--- src/rtl/split_pkg.sv ---
// Shared types and constants for the split_sampler candidate generator.
// Provides the FSM state enum, LFSR constants and the word-count helper.
package split_pkg;

    typedef enum logic [1:0] {
        IDLE,
        GEN,
        CHECK,
        HOLD
    } state_t;

    localparam logic [31:0] LFSR_POLY      = 32'h80200003;
    localparam logic [31:0] LFSR_SEED_DFLT = 32'h00000001;

    // Number of 32-bit words needed to cover a w-bit candidate.
    function automatic int WORDS_F(input int w);
        return (w + 31) / 32;
    endfunction

endpackage

--- src/rtl/split_lfsr.sv ---
// 32-bit Galois LFSR (left-shifting, feedback taps LFSR_POLY).
// Ports: clk, rst_n (async low), load/seed (reseed), step (advance), q (state).
module split_lfsr
    import split_pkg::*;
(
    input  logic        clk,
    input  logic        rst_n,
    input  logic        load,
    input  logic [31:0] seed,
    input  logic        step,
    output logic [31:0] q
);

    always_ff @(posedge clk or negedge rst_n) begin
        if (!rst_n) begin
            q <= LFSR_SEED_DFLT;
        end else if (load) begin
            // An all-zero state would lock up the LFSR.
            q <= (seed == 32'h0) ? LFSR_SEED_DFLT : seed;
        end else if (step) begin
            q <= {q[30:0], 1'b0} ^ (q[31] ? LFSR_POLY : 32'h0);
        end
    end

endmodule

--- src/rtl/split_sampler.sv ---
// Random candidate generator: fills CAND_W bits from an LFSR, samples the
// checker verdict, offers accepted candidates on a valid/ready handshake.
// Ports: clk, rst_n, start_i, seed_i, cand_o, sat_i, sol_valid_o,
//        sol_ready_i, sol_o, busy_o, fail_o, tries_o
//        (+ rej_total_o when SPLIT_SAMPLER_STATS_EN is defined).
module split_sampler
    import split_pkg::*;
#(
    parameter int CAND_W    = 185,
    parameter int MAX_TRIES = 1024
) (
    input  logic                           clk,
    input  logic                           rst_n,
    input  logic                           start_i,
    input  logic [31:0]                    seed_i,
    output logic [CAND_W-1:0]              cand_o,
    input  logic                           sat_i,
    output logic                           sol_valid_o,
    input  logic                           sol_ready_i,
    output logic [CAND_W-1:0]              sol_o,
    output logic                           busy_o,
    output logic                           fail_o,
    output logic [$clog2(MAX_TRIES+1)-1:0] tries_o
`ifdef SPLIT_SAMPLER_STATS_EN
    ,
    output logic [31:0]                    rej_total_o
`endif
);

    localparam int WORDS = WORDS_F(CAND_W);
    localparam int TW    = $clog2(MAX_TRIES + 1);
    localparam int CW    = $clog2(WORDS + 1);

    localparam logic [TW-1:0] MAX_T = TW'(MAX_TRIES);
    localparam logic [CW-1:0] WLAST = CW'(WORDS - 1);

    state_t            r_state;
    logic [CAND_W-1:0] r_cand;
    logic [CW-1:0]     r_wcnt;
    logic [TW-1:0]     r_tries;
    logic              r_valid;
    logic              r_busy;
    logic              r_fail;

    logic [31:0]       w_lfsr_q;
    logic              w_load;
    logic              w_step;
    logic [TW-1:0]     w_tries_inc;

    assign w_load = (r_state == IDLE) && start_i;
    assign w_step = (r_state == GEN);

    assign w_tries_inc = (r_tries == MAX_T) ? r_tries : r_tries + 1'b1;

    split_lfsr u_lfsr (
        .clk   (clk),
        .rst_n (rst_n),
        .load  (w_load),
        .seed  (seed_i),
        .step  (w_step),
        .q     (w_lfsr_q)
    );

    always_ff @(posedge clk or negedge rst_n) begin
        if (!rst_n) begin
            r_state <= IDLE;
            r_cand  <= '0;
            r_wcnt  <= '0;
            r_tries <= '0;
            r_valid <= 1'b0;
            r_busy  <= 1'b0;
            r_fail  <= 1'b0;
        end else begin
            unique case (r_state)
                IDLE: begin
                    if (start_i) begin
                        r_tries <= '0;
                        r_fail  <= 1'b0;
                        r_wcnt  <= '0;
                        r_busy  <= 1'b1;
                        r_state <= GEN;
                    end
                end
                GEN: begin
                    // Bits above CAND_W fall off; only the low part is kept.
                    r_cand <= (r_cand << 32) | CAND_W'(w_lfsr_q);
                    r_wcnt <= r_wcnt + 1'b1;
                    if (r_wcnt == WLAST) begin
                        r_state <= CHECK;
                    end
                end
                CHECK: begin
                    r_tries <= w_tries_inc;
                    if (sat_i) begin
                        r_valid <= 1'b1;
                        r_state <= HOLD;
                    end else if (w_tries_inc == MAX_T) begin
                        r_fail  <= 1'b1;
                        r_busy  <= 1'b0;
                        r_state <= IDLE;
                    end else begin
                        r_wcnt  <= '0;
                        r_state <= GEN;
                    end
                end
                HOLD: begin
                    if (sol_ready_i) begin
                        r_valid <= 1'b0;
                        r_busy  <= 1'b0;
                        r_state <= IDLE;
                    end
                end
                default: begin
                    r_state <= IDLE;
                end
            endcase
        end
    end

    assign cand_o      = r_cand;
    assign sol_o       = r_cand;
    assign sol_valid_o = r_valid;
    assign busy_o      = r_busy;
    assign fail_o      = r_fail;
    assign tries_o     = r_tries;

`ifdef SPLIT_SAMPLER_STATS_EN
    logic [31:0] r_rej_total;

    always_ff @(posedge clk or negedge rst_n) begin
        if (!rst_n) begin
            r_rej_total <= '0;
        end else if ((r_state == CHECK) && !sat_i) begin
            r_rej_total <= r_rej_total + 32'd1;
        end
    end

    assign rej_total_o = r_rej_total;
`else
    // Reject statistics are not built in this configuration.
`endif

endmodule

--- config.mk ---
export PLATFORM = ihp-sg13g2
export DESIGN_NAME = split_sampler
export DESIGN_NICKNAME = d
export VERILOG_FILES = /design/src/rtl/split_pkg.sv /design/src/rtl/split_lfsr.sv /design/src/rtl/split_sampler.sv
export SDC_FILE = /design/constraint.sdc
export NUM_CORES = 1
export LEC_CHECK = 0
export BUFFER_PORTS_ARGS = -buffer_cell sg13g2_buf_2
export CORE_MARGIN = 25
export CORE_UTILIZATION = 40
export CTS_BUF_LIST = sg13g2_buf_8
export CTS_CLUSTER_SIZE = 7
export DETAILED_ROUTE_END_ITERATION = 10
export PLACE_DENSITY = 0.68
export SLEW_MARGIN = 10
export SYNTH_ARGS = -nofsm -noshare
export SYNTH_HDL_FRONTEND = slang
export SYNTH_HIERARCHICAL = 1
export SYNTH_SLANG_ARGS = --single-unit
--- constraint.sdc ---
create_clock -name clk -period 1.05 [get_ports clk]
set_input_delay 0.315 -clock clk [delete_from_list [all_inputs] [get_ports clk]]
set_output_delay 0.315 -clock clk [all_outputs]
set_load 0.02 [all_outputs]
==> results of run 1 <==
-- cells by family (layout without fill, tap and decap cells) --
group	after synthesis	after routing	synth area share [%]
AO/OA/AOI/OAI	104	104	5.06
AND/OR/NAND/NOR	134	134	6.58
XOR/XNOR	5	5	0.380
flip-flops	236	236	60.5
multiplexers	186	186	17.7
buffers and inverters	241	666	9.82
-- per-stage QoR --
| step | std cells | hold WS [ns] | TNS (ns) |
|---|---|---|---|
| floorplan | 906 | 0.296 | 0 |
| CTS | 1323 | 0.193 | -0.000609 |
| finish | 1331 | 0.215 | 0 |
| global route | 1331 | 0.188 | -0.154 |
| detailed placement | 1268 | 0.290 | -3.72 |
| global placement | 1264 | 0.284 | -0.124 |
-- sequential cells by signal (all words and copies together) (netlist names) --
| name | count |
|---|---|
| u_lfsr/q | 32 |
| r_wcnt | 3 |
| sol_valid_o | 1 |
| fail_o | 1 |
| cand_o | 185 |
| busy_o | 1 |
| tries_o | 11 |
| r_state | 2 |
-- worst register-to-register path: stages (launching register included) --
cell,delay (ns)
dfrbpq_1,0.18
nor2b_2,0.17
buf_8,0.13
buf_8,0.08
buf_16,0.07
buf_8,0.07
nor2b_1,0.03
a21oi_1,0.09
o21ai_1,0.08
-- per-layer routing --
metal	share of wire [%]	vias to the layer above	GRT usage [%]
Metal1	-	3965	-
Metal2	55	3459	20.0
Metal3	44	66	12.9
Metal4	1.0	0	0
Metal5	0	-	0
-- what timing repair did --
| item | CTS | global route |
|---|---|---|
| setup buffers | 2 | 8 |
| resized for setup | 15 | 49 |
| pin swaps | 1 | 8 |
| setup endpoints to repair | 49 | 83 |
-- cell usage in the layout (no fill, tap or decap), types with 7 or more instances in the layout --
cell,netlist,routed
nor4_2,6,8
buf_4,3,18
buf_8,2,99
nand3_1,7,7
inv_1,11,14
buf_1,194,81
o21ai_1,55,55
dfrbpq_2,0,13
nor2_1,10,8
buf_2,30,447
a21oi_1,41,39
nor2b_1,36,35
dfrbpq_1,236,223
nand2_1,43,41
mux2_1,186,186
-- worst paths after layout --
kind / start / endpoint / slack, ns / cells after the start
setup / recovery: r_state[0]$_DFFE_PN0P_ / u_lfsr/q[20]$_DFFE_PN0P_ / 0.03 / 8
hold / removal: seed_i[23] / u_lfsr/q[23]$_DFFE_PN0P_ / 0.21 / 3
setup reg to reg: r_state[0]$_DFFE_PN0P_ / u_lfsr/q[20]$_DFFE_PN0P_ / 0.03 / 8
hold reg to reg: fail_o$_DFFE_PN0P_ / fail_o$_DFFE_PN0P_ / 0.30 / 2
max in group asynchronous: rst_n / cand_o[65]$_DFFE_PN0P_ / 0.38 / 4
min in group asynchronous: rst_n / cand_o[85]$_DFFE_PN0P_ / 0.42 / 2
-- layout make-up --
| cell class | count | area share [%] |
|---|---|---|
| flip-flops and latches | 236 | 46.5 |
| repair buffers | 602 | 25.5 |
| multi-input cells | 429 | 23.0 |
| clock buffers | 49 | 4.64 |
| inverters | 11 | 0.240 |
| clock inverters | 4 | 0.0947 |
-- power breakdown --
group	switching, mW	internal [mW]	total (mW)
Combinational	8.78	9.41	18.2
Clock	2.32	3.44	5.76
Sequential	2.60	17.9	20.5
Total	13.7	30.8	44.5
==> out/results.md, run 1 <==
| Parameter | Value |
|:---|:---|
| Class of the most critical hold timing path | input port to flip-flop |
| Period utilization | 97.0% |
| Area leader, netlist | dfrbpq_1 |
| Total via count in the routed design | 7490 |
| Number of well-tap cells placed | 0 |
| Routed WL per cell | 34.7 µm |
| Remaining routing DRC violations | 0 |
| Critical path type | flip-flop to flip-flop |
| Synthesized area divided by synthesized cell count | 21.1 µm² |
| Ratio of cells with drive above 1 in the final layout | 45.3% |
| Core region area | 47000 µm² |
| Final WL | 46100 µm |
| Sequence of cells on the critical path | nor2b_2, buf_8, buf_8, buf_16, buf_8, nor2b_1, a21oi_1, o21ai_1 |
| Clock latency of the later-clocked register in the worst-skew pair | 0.28 ns |
| Yosys top cell area share | 60.5% |
| Final worst slack | 0.0317 ns |
| Worst path required time | 1.20 ns |
| DR WL Metal4 | 475 µm |
| Post-synthesis cell area | 19100 µm² |
| Cell area after layout | 24900 µm² |
| RSZ-0062 raised after global routing | yes |
| Starting DRT DRC Count | 385 |
| Commonest register cell after synthesis | dfrbpq_1 |
| Status | finished, final reports clean |
| Clk pin slew, worst setup/hold paths | 0.03 ns |
| Antenna violations before repair | 0 |
| Pin count of the biggest net entering global routing | 9 |
| CTS tree | built |
| Vertical die dimension | 269 µm |
| Total setup violations reported at the end of the flow | 0 |
| Number of cell rows | 57 |
| First-pass GRT wire length | 65900 µm |
| Placed wire-length estimate after detailed placement | 37900 µm |
| Worst path bufs/invs | 4 |
| Global route overflow | 0 |
| Data arrival, critical path | 1.17 ns |
| Vias in the first global route | 7917 |
| Metal3 routed wirelength | 20500 µm |
| Crit-path max FO | 7 |
| Diodes inserted | 0 |
| Initial Util | 40.7% |
| Max frequency | 982 MHz |
| Pre-CTS setup slack | -0.200 ns |
| CTS H-tree depth | 3 |
| Clk buf depth | 3 |
| Top post-synthesis cells by count | dfrbpq_1, buf_1, mux2_1, o21ai_1, nand2_1 |
| Net count reported at finish | 1360 |
| GRT Overall Usage | 8.06% |
| CTS Hold Buffers Added | 0 |
| Mapped Nets | 943 |
| Combined area of the multi-input logic cells | 5730 µm² |
| Synthesis-stage register bit count | 236 |
| CP startpoint kind | flip-flop |
| Worst path top cell family by delay | buffers and inverters |
| P per Cell Area | 1780 nW/µm² |
| Endpoint kind of the worst setup timing path | flip-flop |
| Vias per cell | 5.63 |
| Synth warnings | 4 |
| Pins over their fanout limit | 0 |
| Number of max-slew violations in the final report | 0 |
| Storage element area | 11600 µm² |
| Number of unique standard cell types used by synthesis | 30 |
| Filler Cells Inserted | 2493 |
| Total placed instance area | 23200 µm² |
| Utilization after layout | 53.1% |
| WL Metal2 | 25100 µm |
| Share of synthesized area occupied by flip-flops and latches | 60.5% |
| Max-slew headroom at the worst pin | 90.4% |
| Final RePlAce weighted congestion | 0.628 |
| Number of iterations in the first detailed-routing pass | 4 |
| Cell with the most instances after synthesis | dfrbpq_1 |
| Critical path's slowest cell | dfrbpq_1 |
| VDD IR max | 15.1 mV |
| Actual transition at the worst max-transition pin | 0.240 ns |
| Shortest period the worst path allows | 1.02 ns |
| Number of clock sinks seen by CTS | 236 |
| Post-route antenna net violation count | 0 |
| Cell at the root of the clock tree | buf_8 |
| Number of max-cap violations | 0 |
| Number of buffers created by CTS | 43 |
| Synth Instances | 906 |
| Skew final | 0.0101 ns |
| Area enclosed by the die boundary | 72100 µm² |
| Static Leak | 1590 nW |
| Main area contributors after synthesis | dfrbpq_1, mux2_1, buf_1, o21ai_1, a21oi_1 |
| Die width | 269 µm |
| Sum of internal, switching and leakage power | 44.5 mW |
| Most used cell, CP | buf_8 |
| Number of port buffers | 420 |
| Count of final hold-check violations | 0 |
| Synthesis-to-finish area growth | 30.4% |
| Boundary pin count | 421 |
| Delay contributed by the slowest stage of the critical path | 0.18 ns |
(Power assumes the default switching activity.)
==> inputs of run 2 (changes only) <==
ABC_CLOCK_PERIOD_IN_PS = 900   (was not set)
CORE_UTILIZATION = 47   (was 40)
PLACE_DENSITY = 0.78   (was 0.68)
clock period = 0.9 ns   (was 1.05 ns; I/O delays follow)
==> run 2 against run 1 <==
The flow now finishes with violations (setup timing). Hold slack worse by 0.0059 ns. Setup slack worse by 0.37 ns. Flip-flop and latch count is the same. Combinational power up 140%. Core utilization increased by 38 points. Global-route usage grew 5.7 points. Clock skew is 0.0079 ns higher. Non-clock buffer count is 302 higher. Critical path type unchanged. Critical endpoint is now u_lfsr/q[12]$_DFFE_PN0P_. Largest power group is now combinational cells.
==> out/results.md, run 2 (synthesis results as in run 1) <==
| Parameter | Value | Change |
|:---|:---|:---|
| CTS tree | built |  |
| Worst path required time | 1.06 ns | -0.14 ns |
| Hold-critical path endpoint | u_lfsr/q[15]$_DFFE_PN0P_ |  |
| CTS Hold Buffers Added | 0 | unchanged |
| Pins over their fanout limit | 0 | unchanged |
| Hold path startpoint | seed_i[15] |  |
| Diodes inserted | 0 | unchanged |
| Ratio of cells with drive above 1 in the final layout | 55.3% | +10 points |
| Violations in the final reports | setup timing |  |
| RSZ-0062 raised after global routing | yes |  |
| Number of cells on the worst reg-to-reg path | 8 | unchanged |
| Cell at the root of the clock tree | buf_8 |  |
| P per Cell Area | 2190 nW/µm² | +23% |
| Smallest hold slack | 0.209 ns | -0.00594 ns |
| Antenna violations before repair | 0 | unchanged |
| Clk pin slew, worst setup/hold paths | 0.04 ns | about the same |
| Startpoint of the worst-slack reg-to-reg timing path | r_state[0]$_DFFE_PN0P_ |  |
| Number of buffers created by CTS | 43 | unchanged |
| Number of max-cap violations | 0 | unchanged |
| CTS H-tree depth | 3 | unchanged |
| Core region area | 39500 µm² | -16% |
| Utilization after layout | 90.6% | +38 points |
| Global route overflow | 0 | unchanged |
| Clock latency of the later-clocked register in the worst-skew pair | 0.30 ns | +0.02 ns |
| Static Leak | 894 nW | -44% |
| Total setup violations reported at the end of the flow | 394 | +394 |
| Period utilization | 137% | +40 points |
| Area enclosed by the die boundary | 63300 µm² | -12% |
| Delay contributed by the slowest stage of the critical path | 0.20 ns | +0.02 ns |
| Clk buf depth | 3 | unchanged |
| Data arrival, critical path | 1.39 ns | +0.22 ns |
| Hold Path Cell Cnt | 3 | unchanged |
| Reg2reg setup slack | -0.33 ns | -0.37 ns |
| Final RePlAce weighted congestion | 0.614 | -2.2% |
| Number of well-tap cells placed | 0 | unchanged |
| Initial Util | 48.3% | +7.6 points |
| First-pass GRT wire length | 93600 µm | +42% |
| Worst path top cell family by delay | buffers and inverters |  |
| Starting DRT DRC Count | 1414 | +270% |
| Number of port buffers | 420 | unchanged |
| Sequence of cells on the critical path | nor2b_2, buf_8, buf_8, buf_16, buf_1, nor2b_1, a21oi_1, o21ai_1 |  |
| Number of cell rows | 52 | -8.8% |
| Shortest period the worst path allows | 1.23 ns | +0.215 ns |
| Routed WL per cell | 55.6 µm | +61% |
| Placed wire-length estimate after detailed placement | 38700 µm | +2.2% |
| Vias per cell | 7.20 | +28% |
| Number of max-slew violations in the final report | 0 | unchanged |
| Critical path's slowest cell | dfrbpq_2 |  |
| Post-route antenna net violation count | 0 | unchanged |
| Boundary pin count | 421 | unchanged |
| Critical path type | flip-flop to flip-flop |  |
| Class of the most critical hold timing path | input port to flip-flop |  |
| Actual transition at the worst max-transition pin | 0.341 ns | +0.101 ns |
| Vertical die dimension | 252 µm | -6.3% |
| Total via count in the routed design | 11800 | +57% |
| Synthesis-to-finish area growth | 87.4% |  |
| Net count reported at finish | 1662 | +22% |
| Most common cell after layout, fill and taps aside | buf_8 |  |
| Remaining routing DRC violations | 0 | unchanged |
| Count of final hold-check violations | 0 | unchanged |
| Worst flop-to-flop path endpoint | u_lfsr/q[12]$_DFFE_PN0P_ |  |
| Worst path bufs/invs | 4 | unchanged |
| Crit-path max FO | 5 | -2 |
| Flip-flop count of the largest register after layout | 185 | unchanged |
| Final WL | 91100 µm | +97% |
| Number of clock sinks seen by CTS | 236 | unchanged |
| Endpoint kind of the worst setup timing path | flip-flop |  |
| Die width | 252 µm | -6.3% |
| CP startpoint kind | flip-flop |  |
| Pin count of the biggest net entering global routing | 9 | unchanged |
| VDD IR max | 35.1 mV | +130% |
| Vias in the first global route | 9522 | +20% |
| Status | complete, but fails checks |  |
| Max frequency | 811 MHz | -17% |
| Final worst slack | -0.334 ns | -0.365 ns |
| Max-slew headroom at the worst pin | 86.4% | -4.0 points |
| Number of iterations in the first detailed-routing pass | 4 | unchanged |
| Most frequent cells in the layout | buf_8, buf_1, dfrbpq_2, mux2_1, buf_16 |  |
| Most used cell, CP | buf_8 |  |
| Skew final | 0.0180 ns | +0.00788 ns |
| GRT Overall Usage | 13.7% | +5.7 points |
[run 2: worst max-delay path by stage]
stage                                 from                        to  slack (ns)  depth (start not counted)
global placement    r_state[0]$_DFFE_PN0P_    cand_o[49]$_DFFE_PN0P_       -0.16                          5
floorplan           tries_o[4]$_DFFE_PN0P_   tries_o[10]$_DFFE_PN0P_       -0.08                          5
finish              r_state[0]$_DFFE_PN0P_  u_lfsr/q[12]$_DFFE_PN0P_       -0.33                          8
CTS                 r_state[1]$_DFFE_PN0P_   u_lfsr/q[0]$_DFFE_PN1P_       -0.13                          8
global route        r_state[1]$_DFFE_PN0P_    tries_o[0]$_DFFE_PN0P_       -0.40                          8
detailed placement  r_state[0]$_DFFE_PN0P_  u_lfsr/q[21]$_DFFE_PN0P_       -0.45                          9
[run 2: repair_timing]
action | 4_1_cts | 5_1_grt
endpoints found under the setup margin | 567 | 609
gates resized for setup | 659 | 239
pin swaps | 18 | 19
setup buffers | 105 | 200
[run 2: through the flow]
| stage | cell area (µm²) | cells | setup WS (ns) | setup TNS [ns] | total power, mW |
|---|---|---|---|---|---|
| floorplan | 19600 | 906 | -0.0802 | -3.19 | 37.2 |
| global placement | 23600 | 1283 | -0.156 | -22.97 | 44.5 |
| detailed placement | 23600 | 1289 | -0.446 | -33.63 | 45.0 |
| CTS | 32200 | 1448 | -0.130 | -12.53 | 66.3 |
| global route | 35800 | 1637 | -0.398 | -52.55 | 79.9 |
| finish | 35800 | 1637 | -0.334 | -34.24 | 78.4 |
[run 2: routing by layer]
layer | up-vias | track usage [%] | wire (µm)
Metal1 | 4558 | - | -
Metal5 | - | 0 | 28
Metal3 | 1031 | 17.3 | 33600
Metal4 | 10 | 1.28 | 10700
Metal2 | 6190 | 38.8 | 46700
[run 2: power breakdown]
| part | switching, mW | total, mW | internal, mW |
|---|---|---|---|
| Clock | 3.60 | 7.65 | 4.05 |
| Combinational | 16.7 | 43.7 | 27.0 |
| Sequential | 5.42 | 27.0 | 21.6 |
[run 2: area by class of cell]
| cell class | count | area [µm²] |
|---|---|---|
| Clock buffer | 49 | 1160 |
| Clock inverter | 8 | 45.4 |
| Fill cell | 583 | 3720 |
| Inverter | 11 | 61.7 |
| Multi-Input combinational cell | 429 | 5930 |
| Sequential cell | 236 | 11900 |
| Timing Repair Buffer | 904 | 16700 |
[run 2: worst register-to-register path, stage by stage (launching register included)]
cell	delay [ns]
dfrbpq_2	0.20
nor2b_2	0.16
buf_8	0.13
buf_8	0.08
buf_16	0.07
buf_1	0.12
nor2b_1	0.09
a21oi_1	0.12
o21ai_1	0.12
==> inputs of run 3 (changes only) <==
PLACE_DENSITY = 0.92   (was 0.78)
==> run 3 against run 2 <==
The flow still finishes with violations (setup timing). Setup slack gained 0.037 ns. Combinational power down 5.9%. Global-route usage down 1.1 points. Clock-buffer cell count stayed put. Final cell count fell by 2.1%. Non-clock buffer count decreased by 34. Die area stayed put. Maximum frequency rose by 3.1%. Flip-flop and latch count unchanged. Clock power is 5.4% lower. Via count down 6.4%. Sequential share of layout area is 1.0 points higher. Critical path type unchanged. Critical endpoint is now u_lfsr/q[13]$_DFFE_PN0P_.
==> out/results.md, run 3 (synthesis results as in run 1) <==
| Parameter | Value | Change |
|:---|:---|:---|
| Starting DRT DRC Count | 1360 | -3.8% |
| Pre-CTS setup slack | -0.401 ns | +0.0451 ns |
| Hold-critical path endpoint | u_lfsr/q[23]$_DFFE_PN0P_ |  |
| Most common cell after layout, fill and taps aside | buf_8 |  |
| CTS H-tree depth | 3 | unchanged |
| Net count reported at finish | 1628 | -2.0% |
| Static Leak | 897 nW | +0.30% |
| Number of iterations in the first detailed-routing pass | 5 | +1 |
| Number of cell rows | 52 | unchanged |
| Core region area | 39500 µm² | unchanged |
| Violations in the final reports | setup timing |  |
| Data arrival, critical path | 1.31 ns | -0.08 ns |
| Worst path required time | 1.01 ns | -0.05 ns |
| Hold path startpoint | seed_i[23] |  |
| Post-route antenna net violation count | 0 | unchanged |
| Number of max-slew violations in the final report | 0 | unchanged |
| Startpoint of the worst-slack reg-to-reg timing path | r_state[0]$_DFFE_PN0P_ |  |
| GRT Overall Usage | 12.7% | -1.1 points |
| Worst path bufs/invs | 4 | unchanged |
| Number of buffers created by CTS | 43 | unchanged |
| Period utilization | 133% | -4.1 points |
| Die width | 252 µm | unchanged |
| Class of the most critical hold timing path | input port to flip-flop |  |
| Pins over their fanout limit | 0 | unchanged |
| Filler Cells Inserted | 811 | +39% |
| Boundary pin count | 421 | unchanged |
| Pin count of the biggest net entering global routing | 9 | unchanged |
| Crit-path max FO | 6 | +1 |
| Sequence of cells on the critical path | nor2b_2, buf_8, buf_1, buf_8, buf_2, a21oi_2, o21ai_1 |  |
| Max frequency | 836 MHz | +3.1% |
| Total setup violations reported at the end of the flow | 276 | -30% |
| First-pass GRT wire length | 87500 µm | -6.6% |
| Remaining routing DRC violations | 0 | unchanged |
| Delay contributed by the slowest stage of the critical path | 0.20 ns | about the same |
| Worst flop-to-flop path endpoint | u_lfsr/q[13]$_DFFE_PN0P_ |  |
| CTS tree | built |  |
| Routed WL per cell | 50.5 µm | -9.2% |
| Ratio of cells with drive above 1 in the final layout | 55.8% | +0.46 points |
| Utilization after layout | 87.9% | -2.7 points |
| Placed wire-length estimate after detailed placement | 41500 µm | +7.1% |
| Number of port buffers | 420 | unchanged |
| Hold Path Cell Cnt | 3 | unchanged |
| Actual transition at the worst max-transition pin | 0.238 ns | -0.102 ns |
| Endpoint kind of the worst setup timing path | flip-flop |  |
| Reg2reg setup slack | -0.30 ns | +0.04 ns |
| Status | complete, but fails checks |  |
| Initial Util | 48.3% | unchanged |
| P per Cell Area | 2160 nW/µm² | -1.1% |
| Number of well-tap cells placed | 0 | unchanged |
| CP startpoint kind | flip-flop |  |
| Critical path type | flip-flop to flip-flop |  |
| Flip-flop count of the largest register after layout | 185 | unchanged |
| Worst path top cell family by delay | buffers and inverters |  |
| Most frequent cells in the layout | buf_8, buf_1, dfrbpq_2, mux2_1, buf_2 |  |
| Vertical die dimension | 252 µm | unchanged |
| Clock latency of the later-clocked register in the worst-skew pair | 0.29 ns | about the same |
| VDD IR max | 37.3 mV | +6.1% |
| Count of final hold-check violations | 0 | unchanged |
| Shortest period the worst path allows | 1.20 ns | -0.0372 ns |
| Clk pin slew, worst setup/hold paths | 0.03 ns | about the same |
| Number of cells on the critical path | 7 | -1 |
| Clk buf depth | 3 | unchanged |
| Final worst slack | -0.297 ns | +0.0372 ns |
| Final WL | 80900 µm | -11% |
| Global route overflow | 0 | unchanged |
| Area enclosed by the die boundary | 63300 µm² | unchanged |
| Critical path's slowest cell | dfrbpq_2 |  |
| Synthesis-to-finish area growth | 81.9% |  |
| Diodes inserted | 0 | unchanged |
| Total via count in the routed design | 11000 | -6.4% |
| Max-slew headroom at the worst pin | 90.5% | +4.1 points |
| Vias per cell | 6.89 | -4.3% |
| Most used cell, CP | buf_8 |  |
| Vias in the first global route | 8918 | -6.3% |
| Cell at the root of the clock tree | buf_8 |  |
| Final RePlAce weighted congestion | 0.599 | -2.4% |
| Cell count after placement | 1296 | +0.54% |
| Antenna violations before repair | 0 | unchanged |
| Non-filler cells, final | 1602 | -2.1% |
| Number of cells on the worst reg-to-reg path | 7 | -1 |
| Skew final | 0.0177 ns | -0.000294 ns |
| RSZ-0062 raised after global routing | yes |  |
| Number of max-cap violations | 0 | unchanged |
| Smallest hold slack | 0.174 ns | -0.0350 ns |
| Number of clock sinks seen by CTS | 236 | unchanged |
==> run 3: cell types whose count changed in the layout (fill, tap and decap cells not counted), moves of 2 or more <==
cell,change
buf_1,-17
buf_16,-17
buf_2,+14
buf_8,-11
a21oi_1,-5
a21oi_2,+5
nand2_1,+5
nand2_2,-5
nor2b_1,-4
nor2b_2,+4
buf_4,-3
nor2_1,-2
nor2_2,+2
==> run 3: repair_timing <==
action                     CTS  global route
setup endpoints to repair  538           620
setup buffers               50           211
resized for setup          513           358
pin swaps                   25            28
hold buffers                 0             0
==> run 3: worst max path at each step <==
| stage | start | endpoint | slack (ns) |
|---|---|---|---|
| after floorplan | tries_o[4]$_DFFE_PN0P_ | tries_o[10]$_DFFE_PN0P_ | -0.08 |
| after global placement | r_state[1]$_DFFE_PN0P_ | r_state[0]$_DFFE_PN0P_ | -0.15 |
| after detailed placement | rst_n | cand_o[69]$_DFFE_PN0P_ | -0.40 |
| after CTS | r_state[1]$_DFFE_PN0P_ | u_lfsr/q[7]$_DFFE_PN0P_ | -0.1 |
| after global routing | r_state[0]$_DFFE_PN0P_ | u_lfsr/q[13]$_DFFE_PN0P_ | -0.32 |
| final | r_state[0]$_DFFE_PN0P_ | u_lfsr/q[13]$_DFFE_PN0P_ | -0.30 |
==> run 3: power breakdown <==
part	internal (mW)	switching (mW)
Sequential	21.6	5.30
Clock	4.04	3.20
Combinational	25.6	15.5
==> run 3: layer usage <==
metal | GRT usage [%] | wire, µm | vias up
Metal1 | - | - | 4487
Metal3 | 15.3 | 27300 | 793
Metal5 | 0 | 98 | -
Metal4 | 0.557 | 7820 | 12
Metal2 | 37.3 | 45800 | 5748
==> run 3: area by class of cell <==
class	instances	area [µm²]	share of cell area, %
Clock buffer	49	1160	3.32
Clock inverter	7	39.9	0.115
Inverter	11	59.9	0.172
Multi-Input combinational cell	429	5970	17.2
Sequential cell	236	11900	34.3
Timing Repair Buffer	870	15600	44.9
==> run 3: stage by stage <==
| stage | TNS [ns] | power (mW) | instance area (µm²) |
|---|---|---|---|
| floorplan | -3.19 | 37.2 | 19600 |
| global placement | -14.09 | 44.6 | 23500 |
| detailed placement | -29.02 | 45.5 | 23500 |
| CTS | -9.13 | 62.0 | 29600 |
| global route | -43.54 | 77.0 | 34800 |
| finish | -28.00 | 75.2 | 34800 |
==> run 3: worst reg2reg max path, delay by kind of cell (launching register included) <==
family	cells	stage delay [ns]
AOI/OAI and AO/OA	2	0.23
buffers and inverters	4	0.44
DFF	1	0.20
and+or+nand+nor	1	0.17
